File: src/rtl/fetch_fd_pkg.sv
`default_nettype none
// ============================================================================
//  Module   : fetch_pkg
//  Purpose  : Shared types and constants for the fetch stage and the
//             fetch/decode pipeline register.
//             - NOP_INSTR : bubble encoding handed to decode
//             - OP_HALT   : opcode field value of the halt instruction
//             - fetch_state_e : FETCH / HOLD / HALTED
//             - fd_payload_t  : {instr, pc2, valid} carried into decode
//  Revision : 1.0 - initial release
// ============================================================================
package fetch_pkg;

    localparam logic [15:0] NOP_INSTR = 16'h0800;
    localparam logic [4:0]  OP_HALT   = 5'b00000;

    typedef enum logic [1:0] {
        FETCH  = 2'd0,
        HOLD   = 2'd1,
        HALTED = 2'd2
    } fetch_state_e;

    typedef struct packed {
        logic [15:0] instr;
        logic [15:0] pc2;
        logic        valid;
    } fd_payload_t;

    // Takes only the opcode field so callers never pass unused operand bits.
    function automatic logic is_halt(input logic [4:0] opcode);
        return (opcode == OP_HALT);
    endfunction

endpackage
`default_nettype wire

File: src/rtl/fetch_fd_if.sv
`default_nettype none
// ============================================================================
//  Module   : fetch_fd_if
//  Purpose  : Bundles the instruction-memory bus, the decode-side F/D outputs
//             and the control inputs (stall, redirect) of the fetch stage.
//  Modports : master - the fetch stage (drives imem_addr/imem_rd and the F/D
//                      outputs, receives memory data and control inputs)
//             slave  - the environment (memory, decode, branch resolution)
//  Revision : 1.0 - initial release
// ============================================================================
interface fetch_fd_if;

    logic [15:0] imem_addr;
    logic        imem_rd;
    logic [15:0] imem_rdata;
    logic        imem_done;
    logic        stall_fd;
    logic        redirect;
    logic [15:0] redirect_pc;
    logic [15:0] instr_fd;
    logic [15:0] pc2_fd;
    logic        valid_fd;
    logic        halted;
    logic        err_fetch;

    modport master (
        output imem_addr, imem_rd,
        input  imem_rdata, imem_done,
        input  stall_fd, redirect, redirect_pc,
        output instr_fd, pc2_fd, valid_fd, halted, err_fetch
    );

    modport slave (
        input  imem_addr, imem_rd,
        output imem_rdata, imem_done,
        output stall_fd, redirect, redirect_pc,
        input  instr_fd, pc2_fd, valid_fd, halted, err_fetch
    );

endinterface
`default_nettype wire

File: src/rtl/fetch_fd_skid.sv
`default_nettype none
// ============================================================================
//  Module   : fd_skid
//  Purpose  : One-entry skid buffer for a pipeline register payload.
//  Ports    : clk, rst_n   - clock, synchronous active-low reset
//             load         - capture d (entry becomes full)
//             drain        - consumer took q (entry becomes empty)
//             clear        - flush, highest priority
//             d / q        - payload in / stored payload
//             full         - q holds a live entry
//  Revision : 1.0 - initial release
// ============================================================================
module fd_skid
    import fetch_pkg::*;
(
    input  wire logic        clk,
    input  wire logic        rst_n,
    input  wire logic        load,
    input  wire logic        drain,
    input  wire logic        clear,
    input  wire fd_payload_t d,
    output fd_payload_t      q,
    output logic             full
);

    fd_payload_t data_d, data_q;
    logic        full_d, full_q;

    always_comb begin
        data_d = data_q;
        full_d = full_q;
        if (clear) begin
            full_d = 1'b0;
        end else if (load) begin
            data_d = d;
            full_d = 1'b1;
        end else if (drain) begin
            full_d = 1'b0;
        end
    end

    always_ff @(posedge clk) begin
        if (!rst_n) begin
            data_q <= '{instr: NOP_INSTR, pc2: 16'h0000, valid: 1'b0};
            full_q <= 1'b0;
        end else begin
            data_q <= data_d;
            full_q <= full_d;
        end
    end

    assign q    = data_q;
    assign full = full_q;

endmodule
`default_nettype wire

File: src/rtl/fetch_fd.sv
`default_nettype none
// ============================================================================
//  Module   : fetch_fd
//  Purpose  : Instruction-fetch stage plus fetch/decode pipeline register.
//             Holds the PC, drives instruction memory, absorbs decode
//             back-pressure through a one-entry skid buffer, follows
//             redirects and stops fetching after a halt.
//  Ports    : clk    - clock, all state updates on rising edge
//             rst_n  - synchronous active-low reset
//             bus    - fetch_fd_if.master: imem_addr/imem_rd/imem_rdata/
//                      imem_done, stall_fd, redirect/redirect_pc,
//                      instr_fd/pc2_fd/valid_fd, halted, err_fetch
//  Revision : 1.0 - initial release
// ============================================================================
module fetch_fd
    import fetch_pkg::*;
#(
    parameter logic [15:0] RESET_PC  = 16'h0000,
    parameter logic [15:0] NOP_INSTR = 16'h0800
) (
    input  wire logic      clk,
    input  wire logic      rst_n,
    fetch_fd_if.master     bus
);

    fetch_state_e state_d, state_q;
    logic [15:0]  pc_d, pc_q;
    fd_payload_t  fd_d, fd_q;
    logic         halted_d, halted_q;
    logic         err_d, err_q;

    logic         skid_load, skid_drain, skid_clear, skid_full;
    fd_payload_t  skid_in, skid_q;
    logic [15:0]  pc_plus2;

    // Modulo-2^16: 16'hFFFE + 2 wraps to 16'h0000 silently.
    assign pc_plus2 = pc_q + 16'd2;
    assign skid_in  = '{instr: bus.imem_rdata, pc2: pc_plus2, valid: 1'b1};

    fd_skid u_skid (
        .clk   (clk),
        .rst_n (rst_n),
        .load  (skid_load),
        .drain (skid_drain),
        .clear (skid_clear),
        .d     (skid_in),
        .q     (skid_q),
        .full  (skid_full)
    );

    always_comb begin
        state_d    = state_q;
        pc_d       = pc_q;
        fd_d       = fd_q;
        halted_d   = halted_q;
        err_d      = err_q;
        skid_load  = 1'b0;
        skid_drain = 1'b0;
        skid_clear = 1'b0;

        if (bus.redirect) begin
            // Redirect overrides stall and drops any same-cycle memory data.
            // A bubble keeps the previous pc2 value.
            pc_d       = {bus.redirect_pc[15:1], 1'b0};
            fd_d.instr = NOP_INSTR;
            fd_d.valid = 1'b0;
            skid_clear = 1'b1;
            halted_d   = 1'b0;
            state_d    = FETCH;
            if (bus.redirect_pc[0]) begin
                err_d = 1'b1;
            end
        end else begin
            case (state_q)
                FETCH: begin
                    if (bus.imem_done) begin
                        pc_d = pc_plus2;
                        if (!bus.stall_fd) begin
                            fd_d = skid_in;
                            if (is_halt(bus.imem_rdata[15:11])) begin
                                state_d  = HALTED;
                                halted_d = 1'b1;
                            end
                        end else begin
                            // Decode is stalled: park the word in the skid.
                            skid_load = 1'b1;
                            state_d   = HOLD;
                        end
                    end else if (!bus.stall_fd) begin
                        fd_d.instr = NOP_INSTR;
                        fd_d.valid = 1'b0;
                    end
                end
                HOLD: begin
                    if (!bus.stall_fd && skid_full) begin
                        fd_d       = skid_q;
                        skid_drain = 1'b1;
                        if (is_halt(skid_q.instr[15:11])) begin
                            state_d  = HALTED;
                            halted_d = 1'b1;
                        end else begin
                            state_d = FETCH;
                        end
                    end else if (!bus.stall_fd) begin
                        state_d = FETCH;
                    end
                end
                HALTED: begin
                    // The halt itself is consumed by decode, then bubbles.
                    if (!bus.stall_fd) begin
                        fd_d.instr = NOP_INSTR;
                        fd_d.valid = 1'b0;
                    end
                end
                default: begin
                    state_d = FETCH;
                end
            endcase
        end
    end

    always_ff @(posedge clk) begin
        if (!rst_n) begin
            state_q  <= FETCH;
            pc_q     <= RESET_PC;
            fd_q     <= '{instr: NOP_INSTR, pc2: 16'h0000, valid: 1'b0};
            halted_q <= 1'b0;
            err_q    <= 1'b0;
        end else begin
            state_q  <= state_d;
            pc_q     <= pc_d;
            fd_q     <= fd_d;
            halted_q <= halted_d;
            err_q    <= err_d;
        end
    end

    assign bus.imem_addr = pc_q;
    assign bus.imem_rd   = rst_n && (state_q == FETCH);
    assign bus.instr_fd  = fd_q.instr;
    assign bus.pc2_fd    = fd_q.pc2;
    assign bus.valid_fd  = fd_q.valid;
    assign bus.halted    = halted_q;
    assign bus.err_fetch = err_q;

endmodule
`default_nettype wire

File: src/flat_wrapper.sv
// flat-port wrapper written by rule: the top's interface ports become plain ports
module fetch_fd_flat import fetch_pkg::*;
#(
    parameter logic [15:0] RESET_PC  = 16'h0000,
    parameter logic [15:0] NOP_INSTR = 16'h0800
)
  (clk, rst_n, bus_imem_addr, bus_imem_rd, bus_imem_rdata, bus_imem_done, bus_stall_fd, bus_redirect, bus_redirect_pc, bus_instr_fd, bus_pc2_fd, bus_valid_fd, bus_halted, bus_err_fetch);
  fetch_fd_if bus_i ();
  input  wire logic clk;
  input  wire logic rst_n;
  output wire logic [$bits(bus_i.imem_addr)-1:0] bus_imem_addr;
  output wire logic [$bits(bus_i.imem_rd)-1:0] bus_imem_rd;
  input wire logic [$bits(bus_i.imem_rdata)-1:0] bus_imem_rdata;
  input wire logic [$bits(bus_i.imem_done)-1:0] bus_imem_done;
  input wire logic [$bits(bus_i.stall_fd)-1:0] bus_stall_fd;
  input wire logic [$bits(bus_i.redirect)-1:0] bus_redirect;
  input wire logic [$bits(bus_i.redirect_pc)-1:0] bus_redirect_pc;
  output wire logic [$bits(bus_i.instr_fd)-1:0] bus_instr_fd;
  output wire logic [$bits(bus_i.pc2_fd)-1:0] bus_pc2_fd;
  output wire logic [$bits(bus_i.valid_fd)-1:0] bus_valid_fd;
  output wire logic [$bits(bus_i.halted)-1:0] bus_halted;
  output wire logic [$bits(bus_i.err_fetch)-1:0] bus_err_fetch;
  assign bus_imem_addr = bus_i.imem_addr;
  assign bus_imem_rd = bus_i.imem_rd;
  assign bus_i.imem_rdata = bus_imem_rdata;
  assign bus_i.imem_done = bus_imem_done;
  assign bus_i.stall_fd = bus_stall_fd;
  assign bus_i.redirect = bus_redirect;
  assign bus_i.redirect_pc = bus_redirect_pc;
  assign bus_instr_fd = bus_i.instr_fd;
  assign bus_pc2_fd = bus_i.pc2_fd;
  assign bus_valid_fd = bus_i.valid_fd;
  assign bus_halted = bus_i.halted;
  assign bus_err_fetch = bus_i.err_fetch;
  fetch_fd #(.RESET_PC(RESET_PC), .NOP_INSTR(NOP_INSTR)) u_core (.clk(clk), .rst_n(rst_n), .bus(bus_i));
endmodule
File: config.mk
export PLATFORM = ihp-sg13g2
export DESIGN_NAME = fetch_fd_flat
export DESIGN_NICKNAME = d
export VERILOG_FILES = /design/src/rtl/fetch_fd_pkg.sv /design/src/rtl/fetch_fd_if.sv /design/src/rtl/fetch_fd_skid.sv /design/src/rtl/fetch_fd.sv /design/src/flat_wrapper.sv
export SDC_FILE = /design/constraint.sdc
export NUM_CORES = 1
export LEC_CHECK = 0
export ABC_AREA = 1
export BUFFER_PORTS_ARGS = -buffer_cell sg13g2_buf_2
export CORE_UTILIZATION = 44
export DETAILED_ROUTE_END_ITERATION = 7
export PLACE_DENSITY_LB_ADDON = 0.12
export SKIP_CTS_REPAIR_TIMING = 1
export SYNTH_ARGS = -nofsm -noshare
export SYNTH_HDL_FRONTEND = slang
export SYNTH_HIERARCHICAL = 1
export SYNTH_SLANG_ARGS = --single-unit
File: constraint.sdc
create_clock -name clk -period 3.95 [get_ports clk]
set_input_delay 0.79 -clock clk [delete_from_list [all_inputs] [get_ports clk]]
set_output_delay 0.79 -clock clk [all_outputs]
set_load 0.005 [all_outputs]
==> flow_metrics.tcl, run 1 <==
set metrics [dict create \
    yosys_warnings 5 \
    grt_max_degree 17 \
    cts_tree "done" \
    rsz0062_at_grt "false" \
    slew_viol_final 0 \
    wl_metal3_um 7420 \
    drt_iter0_drc 140 \
    ctsHtreeMaxLevel 4 \
    clk_pin_slew_ns 0.04 \
    nets 788 \
    p_total_uw 1940 \
    slew_headroom_pct 84.5 \
    rrSetupSlack_ns 1.93 \
    clock_skew_ns 0.00206 \
    pin_count 89 \
    synth_cell_types 33 \
    worstMarginPinSlew_ns 0.388 \
    final_common_cell "nand2_1" \
    grt-ovfl-total 0 \
    max_stage_delay_ns 0.32 \
    wl_metal2_um 8760 \
    cts.path.max_buffers 2 \
    synthCells 550 \
    clock-sinks 86 \
    fp-row-count 36 \
    first_pass_iters 4 \
    ant_nets 0 \
    ys_seq_area_share_pct 50.6 \
    worstPathRequired_ns 4.16 \
    timing.final.ws_setup_ns 1.76 \
    avgViaCountPerCell 5.18 \
    tns_ns 0 \
    outcome "complete, but fails checks" \
    gp_congestion 0.508 \
    postSynthAreaPerCell_um2 15.1 \
    fmax_ghz 0.456 \
    diodes 0 \
    num_vias 3932 \
    fin_crit_sh_pct 55.5 \
    powerDensity_mw_per_mm2 191 \
    fp.dieH_um 173 \
    path_class "in2reg" \
    grt_pass1_vias 4130 \
    hold_path_class "reg2reg" \
    fp.dieW_um 173 \
    drv_fanout 1 \
    wirelength_um 16500 \
    cp_slowest_cell "a21oi_1" \
    place_hpwl_um 12900 \
    max_cap_viol_count 0 \
    crit_chain "buf_2 -> inv_1 -> nand3b_1 -> a21oi_1 -> nor2b_1 -> nand2_2 -> inv_1 -> buf_1 -> o21ai_1 -> a21oi_1" \
    wl_metal4_um 298 \
    holdWs_ns 0.280 \
    grt_pass1_wl_um 25800 \
    crit_path_start_kind "input pin" \
    dieArea_mm2 0.0298 \
    io_buffers 87 \
    ys.flop_type "dfrbpq_1" \
    mostFrequentLayoutCells "nand2_1 (115), buf_2 (87), tiehi (87)" \
    violations "max-fanout violations" \
    syn_area_mm2 0.00833 \
    vdd_drop_max_mv 3.06 \
    antenna_found_initial 0 \
    synth-seq-cells 86 \
    wl_per_cell_um 21.7 \
    post-route-drc-count 0 \
    cts-root-buf "buf_4" \
    dp_slack_ns 1.47 \
    hold_viol 0 \
    cp-end-kind "register" \
    syn2layout_area_growth_pct 22.1 \
    setup-violations-final 0 \
    design.core.area_mm2 0.0187 \
    arrival_ns 2.41 \
    tap-cell-count 0 \
    min_period_ns 2.19 \
    clock_latency_ns 0.34 \
    layout-drive-gt1-share_pct 19.0 \
    leakage_uw 0.568 \
    cts_buffers 17 \
    start_util_pct 44.6 \
    grtUsageTotal_pct 7.72 \
    critPathMaxFanout 8 \
]
==> logic make-up after synthesis <==
logic type                count (synthesis)  synth area share [%]
and+or+nand+nor                         242                  26.0
buffers and inverters                    87                  7.43
AOI/OAI and AO/OA                       124                  14.3
other                                     3                 0.261
DFF                                      86                  50.6
xor gates and xnor gates                  8                  1.39
==> power by group <==
part	total [uW]	switching, uW	internal [uW]
logic	160	89.5	70.1
clock network	546	232	313
registers	1240	16.8	1220
total	1940	338	1600
==> final cells by class <==
cell class                 instances  area (um2)
clock buffer                      17         392
multi-input combinational        374        3480
tie                               89         646
inverter                          56         312
clock inverter                    10        54.4
timing repair buffer             127        1080
fill                            1118        8510
sequential                        86        4210
==> worst max-delay path, delay by kind of cell <==
kind | cells | cell delay (ns)
AOI/OAI and AO/OA | 3 | 0.48
and+or+nand+nor | 3 | 0.57
buffers and inverters | 4 | 0.56
==> through the flow <==
stage               util [%]  area (um2)  cells
floorplan                  -        8960    636
finish                  54.5       10200    759
CTS                     54.5       10200    759
global route            54.5       10200    759
global placement        52.1        9730    732
detailed placement      52.1        9730    732
==> per-layer routing <==
metal	global-route usage (%)	vias to the layer above	part of all wire [%]
Metal5	0	-	0
Metal4	0	0	1.8
Metal3	12.5	60	45
Metal2	19.1	1717	53
Metal1	-	2155	-
==> synthesized netlist by cell type (all sizes together), types with 4 or more instances <==
cell type	count	share of area (%)
o21ai	22	2.4
nor3	6	0.91
buf	31	3.7
a22oi	30	3.9
a21oi	70	7.7
dfrbpq	86	51
inv	56	3.7
xnor2	4	0.70
nand2	118	10
nor2	13	1.2
nand2b	49	7.3
xor2	4	0.70
nand3	7	0.76
nor2b	41	4.5
==> path summary, 6_finish.rpt <==
check,cells past startpoint,start,endpoint
max reg2reg,9,u_core/bus.imem_addr[1]$_SDFFE_PN0P_,u_core/u_skid/q[15]$_SDFFE_PN0P_
max,10,bus_stall_fd,u_core/bus.pc2_fd[4]$_SDFFE_PN0P_
min,2,u_core/bus.err_fetch$_SDFFE_PN0P_,u_core/bus.err_fetch$_SDFFE_PN0P_
min reg2reg,2,u_core/bus.err_fetch$_SDFFE_PN0P_,u_core/bus.err_fetch$_SDFFE_PN0P_
==> state kept, by name, indices dropped and copies added (netlist names) <==
name and flops:
u_core/bus.err_fetch 1, u_core/state_q 2, u_core/u_skid/full 1, u_core/bus.valid_fd 1, u_core/bus.imem_addr 15, u_core/bus.halted 1, u_core/u_skid/q 33, u_core/bus.pc2_fd 16
u_core/bus.instr_fd 16
Note: power is estimated with default switching activity, not from simulation.
==> run 2: changes to the inputs <==
- ABC_AREA: 1 -> 0
- clock period: 3.95 -> 2.1 ns (I/O delays scaled with it)
==> flow_metrics.tcl, run 2 <==
set metrics [dict create \
    outcome "complete, but fails checks" \
    violations "max-fanout violations" \
    start_util_pct 44.7 \
    worstPathRequired_ns 2.28 \
    synthSimpleGateAreaFrac_pct 23.0 \
    slew_headroom_pct 88.4 \
    io_buffers 87 \
    mostFrequentLayoutCells "and2_1 (94), buf_2 (88), tiehi (87)" \
    use_metal2_pct 19.8 \
    clock_skew_ns 0.00393 \
    grt-ovfl-total 0 \
    ys_seq_area_share_pct 47.7 \
    path_class "reg2reg" \
    synth_top_cell_by_area "dfrbpq_1" \
    grtUsageTotal_pct 7.83 \
    leakage_uw 0.606 \
    synth_cell_types 32 \
    diodes 0 \
    yosys-top-cells-area "dfrbpq_1 (48%), and2_1 (9.7%), mux2_1 (6.8%), o21ai_1 (4.0%), nand2_1 (3.3%)" \
    hold_viol 0 \
    nets 764 \
    fp-row-count 37 \
    timing.final.ws_setup_ns 0.553 \
    clock-sinks 86 \
    ys.flop_type "dfrbpq_1" \
    tns_ns 0 \
    wl_per_cell_um 23.7 \
    dieArea_mm2 0.0312 \
    synth_mux_area_share_pct 7.46 \
    drv_fanout 1 \
    fp.dieH_um 177 \
    dp_slack_ns 0.396 \
    cp_slowest_cell "nand4_1" \
    num_vias 3943 \
    min_from "u_core/bus.err_fetch$_SDFFE_PN0P_" \
    seq_area_mm2 0.00421 \
    crit_chain "nand4_1 -> nor3_2 -> buf_1 -> nand3_1 -> xor2_1 -> inv_1 -> and2_1 -> mux2_2" \
    synth-compound-area-share_pct 9.82 \
    synth_xor_area_share_pct 4.27 \
    cts_buffers 17 \
    postSynthAreaPerCell_um2 16.8 \
    rr_worst_depth 8 \
    busiest_layer "Metal2" \
    use_metal4_pct 0.203 \
    critPathMaxFanout 8 \
    fin_crit_sh_pct 73.7 \
    fmax_ghz 0.646 \
    grt_pass1_wl_um 27600 \
    clk_pin_slew_ns 0.03 \
    vdd_drop_max_mv 6.08 \
    p_total_uw 4270 \
    setup-violations-final 0 \
    yosysMostFrequentCell "and2_1" \
    cp-end-kind "register" \
    ctsHtreeMaxLevel 4 \
    grt_max_degree 17 \
    gp_congestion 0.482 \
    worstMarginPinSlew_ns 0.291 \
    antenna_found_initial 0 \
    cts-root-buf "buf_8" \
    cts_tree "done" \
    drt_iter0_drc 153 \
    clock_latency_ns 0.30 \
    final_common_cell "and2_1" \
    ys_top_cells_by_count "and2_1 (94), dfrbpq_1 (86), nand2_1 (40)" \
    rrSetupSlack_ns 0.55 \
    avgViaCountPerCell 5.36 \
    synth-seq-cells 86 \
    synth_comb_area_leader "simple AND/OR/NAND/NOR gates" \
    first_pass_iters 4 \
    design.core.area_mm2 0.0197 \
    powerDensity_mw_per_mm2 394 \
    slew_viol_final 0 \
    ant_nets 0 \
    layout-drive-gt1-share_pct 15.1 \
    largest_register_ffs 33 \
    post-route-drc-count 0 \
    grt_pass1_vias 4239 \
    max_cap_viol_count 0 \
    wirelength_um 17400 \
    crit_path_start_kind "register" \
    syn2layout_area_growth_pct 22.7 \
    fp.dieW_um 177 \
    cts.path.max_buffers 2 \
    place_hpwl_um 13900 \
    arrival_ns 1.72 \
    yosys_warnings 5 \
    pin_count 89 \
    whs_path_depth 2 \
    synthCells 526 \
    multi_input_area_mm2 0.00393 \
    syn_area_mm2 0.00883 \
    max_stage_delay_ns 0.30 \
    nFillCells 1160 \
    r2r_end "u_core/u_skid/q[16]$_SDFFE_PN0P_" \
    hold_path_class "reg2reg" \
    r2r_start "u_core/bus.imem_addr[2]$_SDFFE_PN0P_" \
    yosys.area.top_type_share_pct 47.7 \
    grt_util_metal3_pct 12.1 \
    min_to "u_core/bus.err_fetch$_SDFFE_PN0P_" \
    min_period_ns 1.55 \
    tap-cell-count 0 \
    rsz0062_at_grt "false" \
]
-- run 2: cell types whose count changed after synthesis, sizes merged, moves of 9 or more --
| cell | before | now |
|---|---|---|
| nand2 | 118 | 40 |
| o21ai | 22 | 39 |
| and2 | 3 | 94 |
| a22oi | 30 | 18 |
| nand4 | 1 | 12 |
| nand2b | 49 | 13 |
| nand3 | 7 | 29 |
| xor2 | 4 | 13 |
| a21oi | 70 | 29 |
| inv | 56 | 17 |
| buf | 31 | 40 |
| nor2b | 41 | 7 |
| mux2 | 0 | 36 |
| xnor2 | 4 | 13 |
-- run 2: critical path: cells and delay by family (launching register included) --
kind,cells,cell delay [ns]
simple gates,4,0.67
buf+inv,2,0.23
xor+xnor,1,0.13
flops,1,0.27
mux,1,0.13
-- run 2: worst max-delay path by stage --
| stage | startpoint | end | cells past startpoint |
|---|---|---|---|
| finish | u_core/bus.imem_addr[2]$_SDFFE_PN0P_ | u_core/u_skid/q[16]$_SDFFE_PN0P_ | 8 |
| global route | u_core/bus.imem_addr[2]$_SDFFE_PN0P_ | u_core/u_skid/q[16]$_SDFFE_PN0P_ | 8 |
| CTS | u_core/bus.imem_addr[2]$_SDFFE_PN0P_ | u_core/u_skid/q[16]$_SDFFE_PN0P_ | 8 |
| detailed placement | bus_imem_done | u_core/u_skid/q[16]$_SDFFE_PN0P_ | 6 |
| global placement | bus_imem_done | u_core/u_skid/q[27]$_SDFFE_PN0P_ | 6 |
| floorplan | bus_imem_done | u_core/u_skid/q[28]$_SDFFE_PN1P_ | 7 |
-- run 2: routing by layer --
layer	part of all wire (%)	vias up	wire (um)
Metal5	0	-	0
Metal4	2.2	0	391
Metal3	43	59	7550
Metal2	54	1720	9490
Metal1	-	2164	-
-- run 2: where the power goes --
| part | switching (uW) | internal (uW) |
|---|---|---|
| logic | 159 | 117 |
| clock network | 537 | 1150 |
| registers | 28.8 | 2270 |
| total | 725 | 3540 |
-- run 2: through the flow --
step | cell area (um2) | std cells | util [%] | hold WS (ns)
floorplan | 9450 | 612 | - | 0.269
global placement | 10000 | 708 | 50.8 | 0.271
detailed placement | 10000 | 708 | 50.8 | 0.281
CTS | 10800 | 735 | 54.9 | 0.278
global route | 10800 | 735 | 54.9 | 0.279
finish | 10800 | 735 | 54.9 | 0.287
-- run 2: cell type report --
class | instances | share of cell area, %
inverter | 17 | 0.854
clock buffer | 17 | 6.92
clock inverter | 10 | 0.502
multi-input combinational | 380 | 36.3
tie | 89 | 5.96
sequential | 86 | 38.9
timing repair buffer | 136 | 10.6
-- run 2: kinds of logic after synthesis --
kind of cell | after synthesis
AO/OA/AOI/OAI | 90
AND/OR/NAND/NOR | 228
XOR/XNOR | 26
other | 3
buffers and inverters | 57
multiplexers | 36
flip-flops | 86
==> run 3: changes to the inputs <==
- clock period: 2.1 -> 1.5 ns (I/O delays scaled with it)
==> flow_metrics.tcl, run 3 (synthesized netlist as in run 2, its figures left out) <==
set metrics [dict create \
    crit_path_start_kind "register" \
    slew_viol_final 0 \
    dieArea_mm2 0.0312 \
    cp-end-kind "register" \
    cts.path.max_buffers 2 \
    final_area_mm2 0.0110 \
    max_stage_delay_ns 0.26 \
    hold_viol 0 \
    drt_iter0_drc 172 \
    design.core.area_mm2 0.0197 \
    fp-row-count 37 \
    leakage_uw 0.603 \
    io_buffers 87 \
    ant_nets 0 \
    nFillCells 1126 \
    grt_max_degree 17 \
    first_pass_iters 4 \
    crit_chain "nand4_1 -> nor3_2 -> nand3_1 -> xor2_1 -> inv_1 -> and2_1 -> mux2_2" \
    clock_skew_ns 0.0213 \
    grt_pass1_wl_um 28100 \
    min_period_ns 1.31 \
    setup-violations-final 0 \
    violations "max-fanout violations" \
    pin_count 89 \
    hold_path_class "in2reg" \
    fin_crit_sh_pct 87.1 \
    mostFrequentLayoutCells "and2_1 (94), buf_2 (91), tiehi (87)" \
    antenna_found_initial 0 \
    multi_input_area_mm2 0.00393 \
    busiest_layer "Metal2" \
    r2r_start "u_core/bus.imem_addr[4]$_SDFFE_PN0P_" \
    outcome "complete, but fails checks" \
    start_util_pct 44.7 \
    max_cap_viol_count 0 \
    cp_slowest_cell "nor3_2" \
    gp_congestion 0.495 \
    avgViaCountPerCell 5.36 \
    rrSetupSlack_ns 0.19 \
    use_metal2_pct 20.4 \
    clock-sinks 86 \
    worstPathRequired_ns 1.68 \
    path_class "reg2reg" \
    dp_slack_ns 0.146 \
    worstMarginPinSlew_ns 0.308 \
    diodes 0 \
    num_vias 4039 \
    tap-cell-count 0 \
    grtUsageTotal_pct 7.91 \
    largest_register_ffs 33 \
    arrival_ns 1.49 \
    cts-root-buf "buf_8" \
    min_to "u_core/bus.imem_addr[13]$_SDFFE_PN0P_" \
    tns_ns 0 \
    slew_headroom_pct 87.7 \
    place_hpwl_um 13800 \
    fp.dieW_um 177 \
    nets 782 \
    rr_worst_depth 7 \
    post-route-drc-count 0 \
    final_common_cell "and2_1" \
    cts_tree "done" \
    rsz0062_at_grt "false" \
    grt_pass1_vias 4341 \
    seq_area_mm2 0.00421 \
    fp.dieH_um 177 \
    whs_path_depth 3 \
    grt_util_metal3_pct 12.1 \
    syn2layout_area_growth_pct 24.8 \
    wl_per_cell_um 23.1 \
    fmax_ghz 0.765 \
    ctsHtreeMaxLevel 4 \
    layout-drive-gt1-share_pct 15.7 \
    clk_pin_slew_ns 0.03 \
    cts_buffers 17 \
    vdd_drop_max_mv 15.2 \
    wirelength_um 17400 \
    timing.final.ws_setup_ns 0.193 \
    r2r_end "u_core/u_skid/q[16]$_SDFFE_PN0P_" \
    p_total_uw 5970 \
    critPathMaxFanout 6 \
    grt-ovfl-total 0 \
    powerDensity_mw_per_mm2 542 \
    drv_fanout 1 \
    min_from "bus_redirect_pc[13]" \
    clock_latency_ns 0.31 \
    use_metal4_pct 0.0581 \
    postPlaceCellArea_mm2 0.0102 \
]
==> run 3: cell types whose count changed in the layout (fill, tap and decap cells not counted) <==
cell / previous run / this run
buf_2: 88 / 91
buf_1: 48 / 59
buf_8: 1 / 3
buf_4: 0 / 2
==> run 3: layout make-up <==
| class | count | area share [%] |
|---|---|---|
| clock buffer | 17 | 6.80 |
| clock inverter | 10 | 0.494 |
| inverter | 17 | 0.840 |
| multi-input combinational | 380 | 35.7 |
| sequential | 86 | 38.2 |
| tie | 89 | 5.86 |
| timing repair buffer | 154 | 12.1 |
==> run 3: routing by layer <==
layer | wire length (um) | share of wire (%)
Metal2 | 9570 | 55
Metal3 | 7510 | 43
Metal4 | 348 | 2.0
Metal5 | 0 | 0
==> run 3: worst max path at each step <==
stage / cells past startpoint / startpoint / slack [ns] / endpoint
2_1_floorplan: 7 / u_core/bus.imem_addr[2]$_SDFFE_PN0P_ / 0.22 / u_core/u_skid/q[16]$_SDFFE_PN0P_
5_1_grt: 7 / u_core/bus.imem_addr[11]$_SDFFE_PN0P_ / 0.08 / u_core/u_skid/q[16]$_SDFFE_PN0P_
3_3_place_gp: 7 / bus_stall_fd / 0.16 / u_core/u_skid/q[21]$_SDFFE_PN0P_
4_1_cts: 8 / u_core/state_q[1]$_SDFFE_PP0P_ / 0.19 / u_core/bus.pc2_fd[8]$_SDFFE_PN0P_
6_report: 7 / u_core/bus.imem_addr[4]$_SDFFE_PN0P_ / 0.19 / u_core/u_skid/q[16]$_SDFFE_PN0P_
3_5_place_dp: 7 / bus_stall_fd / 0.15 / u_core/u_skid/q[22]$_SDFFE_PN0P_
==> run 3: where the power goes <==
part	switching, uW	internal [uW]
Combinational	230	176
Clock	733	1620
Sequential	37.2	3180
==> run 3: critical path, delay by kind of cell, from the launching register on <==
family,cells,cell delay (ns)
flops,1,0.18
mux,1,0.12
buf+inv,1,0.06
xor+xnor,1,0.16
simple gates,4,0.68
==> run 3: per-stage QoR <==
step,hold slack (ns),util [%],cells
2_1_floorplan,0.269,-,612
3_3_place_gp,0.271,51.8,726
3_5_place_dp,0.285,51.8,726
4_1_cts,0.164,55.8,753
5_1_grt,0.154,55.8,753
6_report,0.180,55.8,753
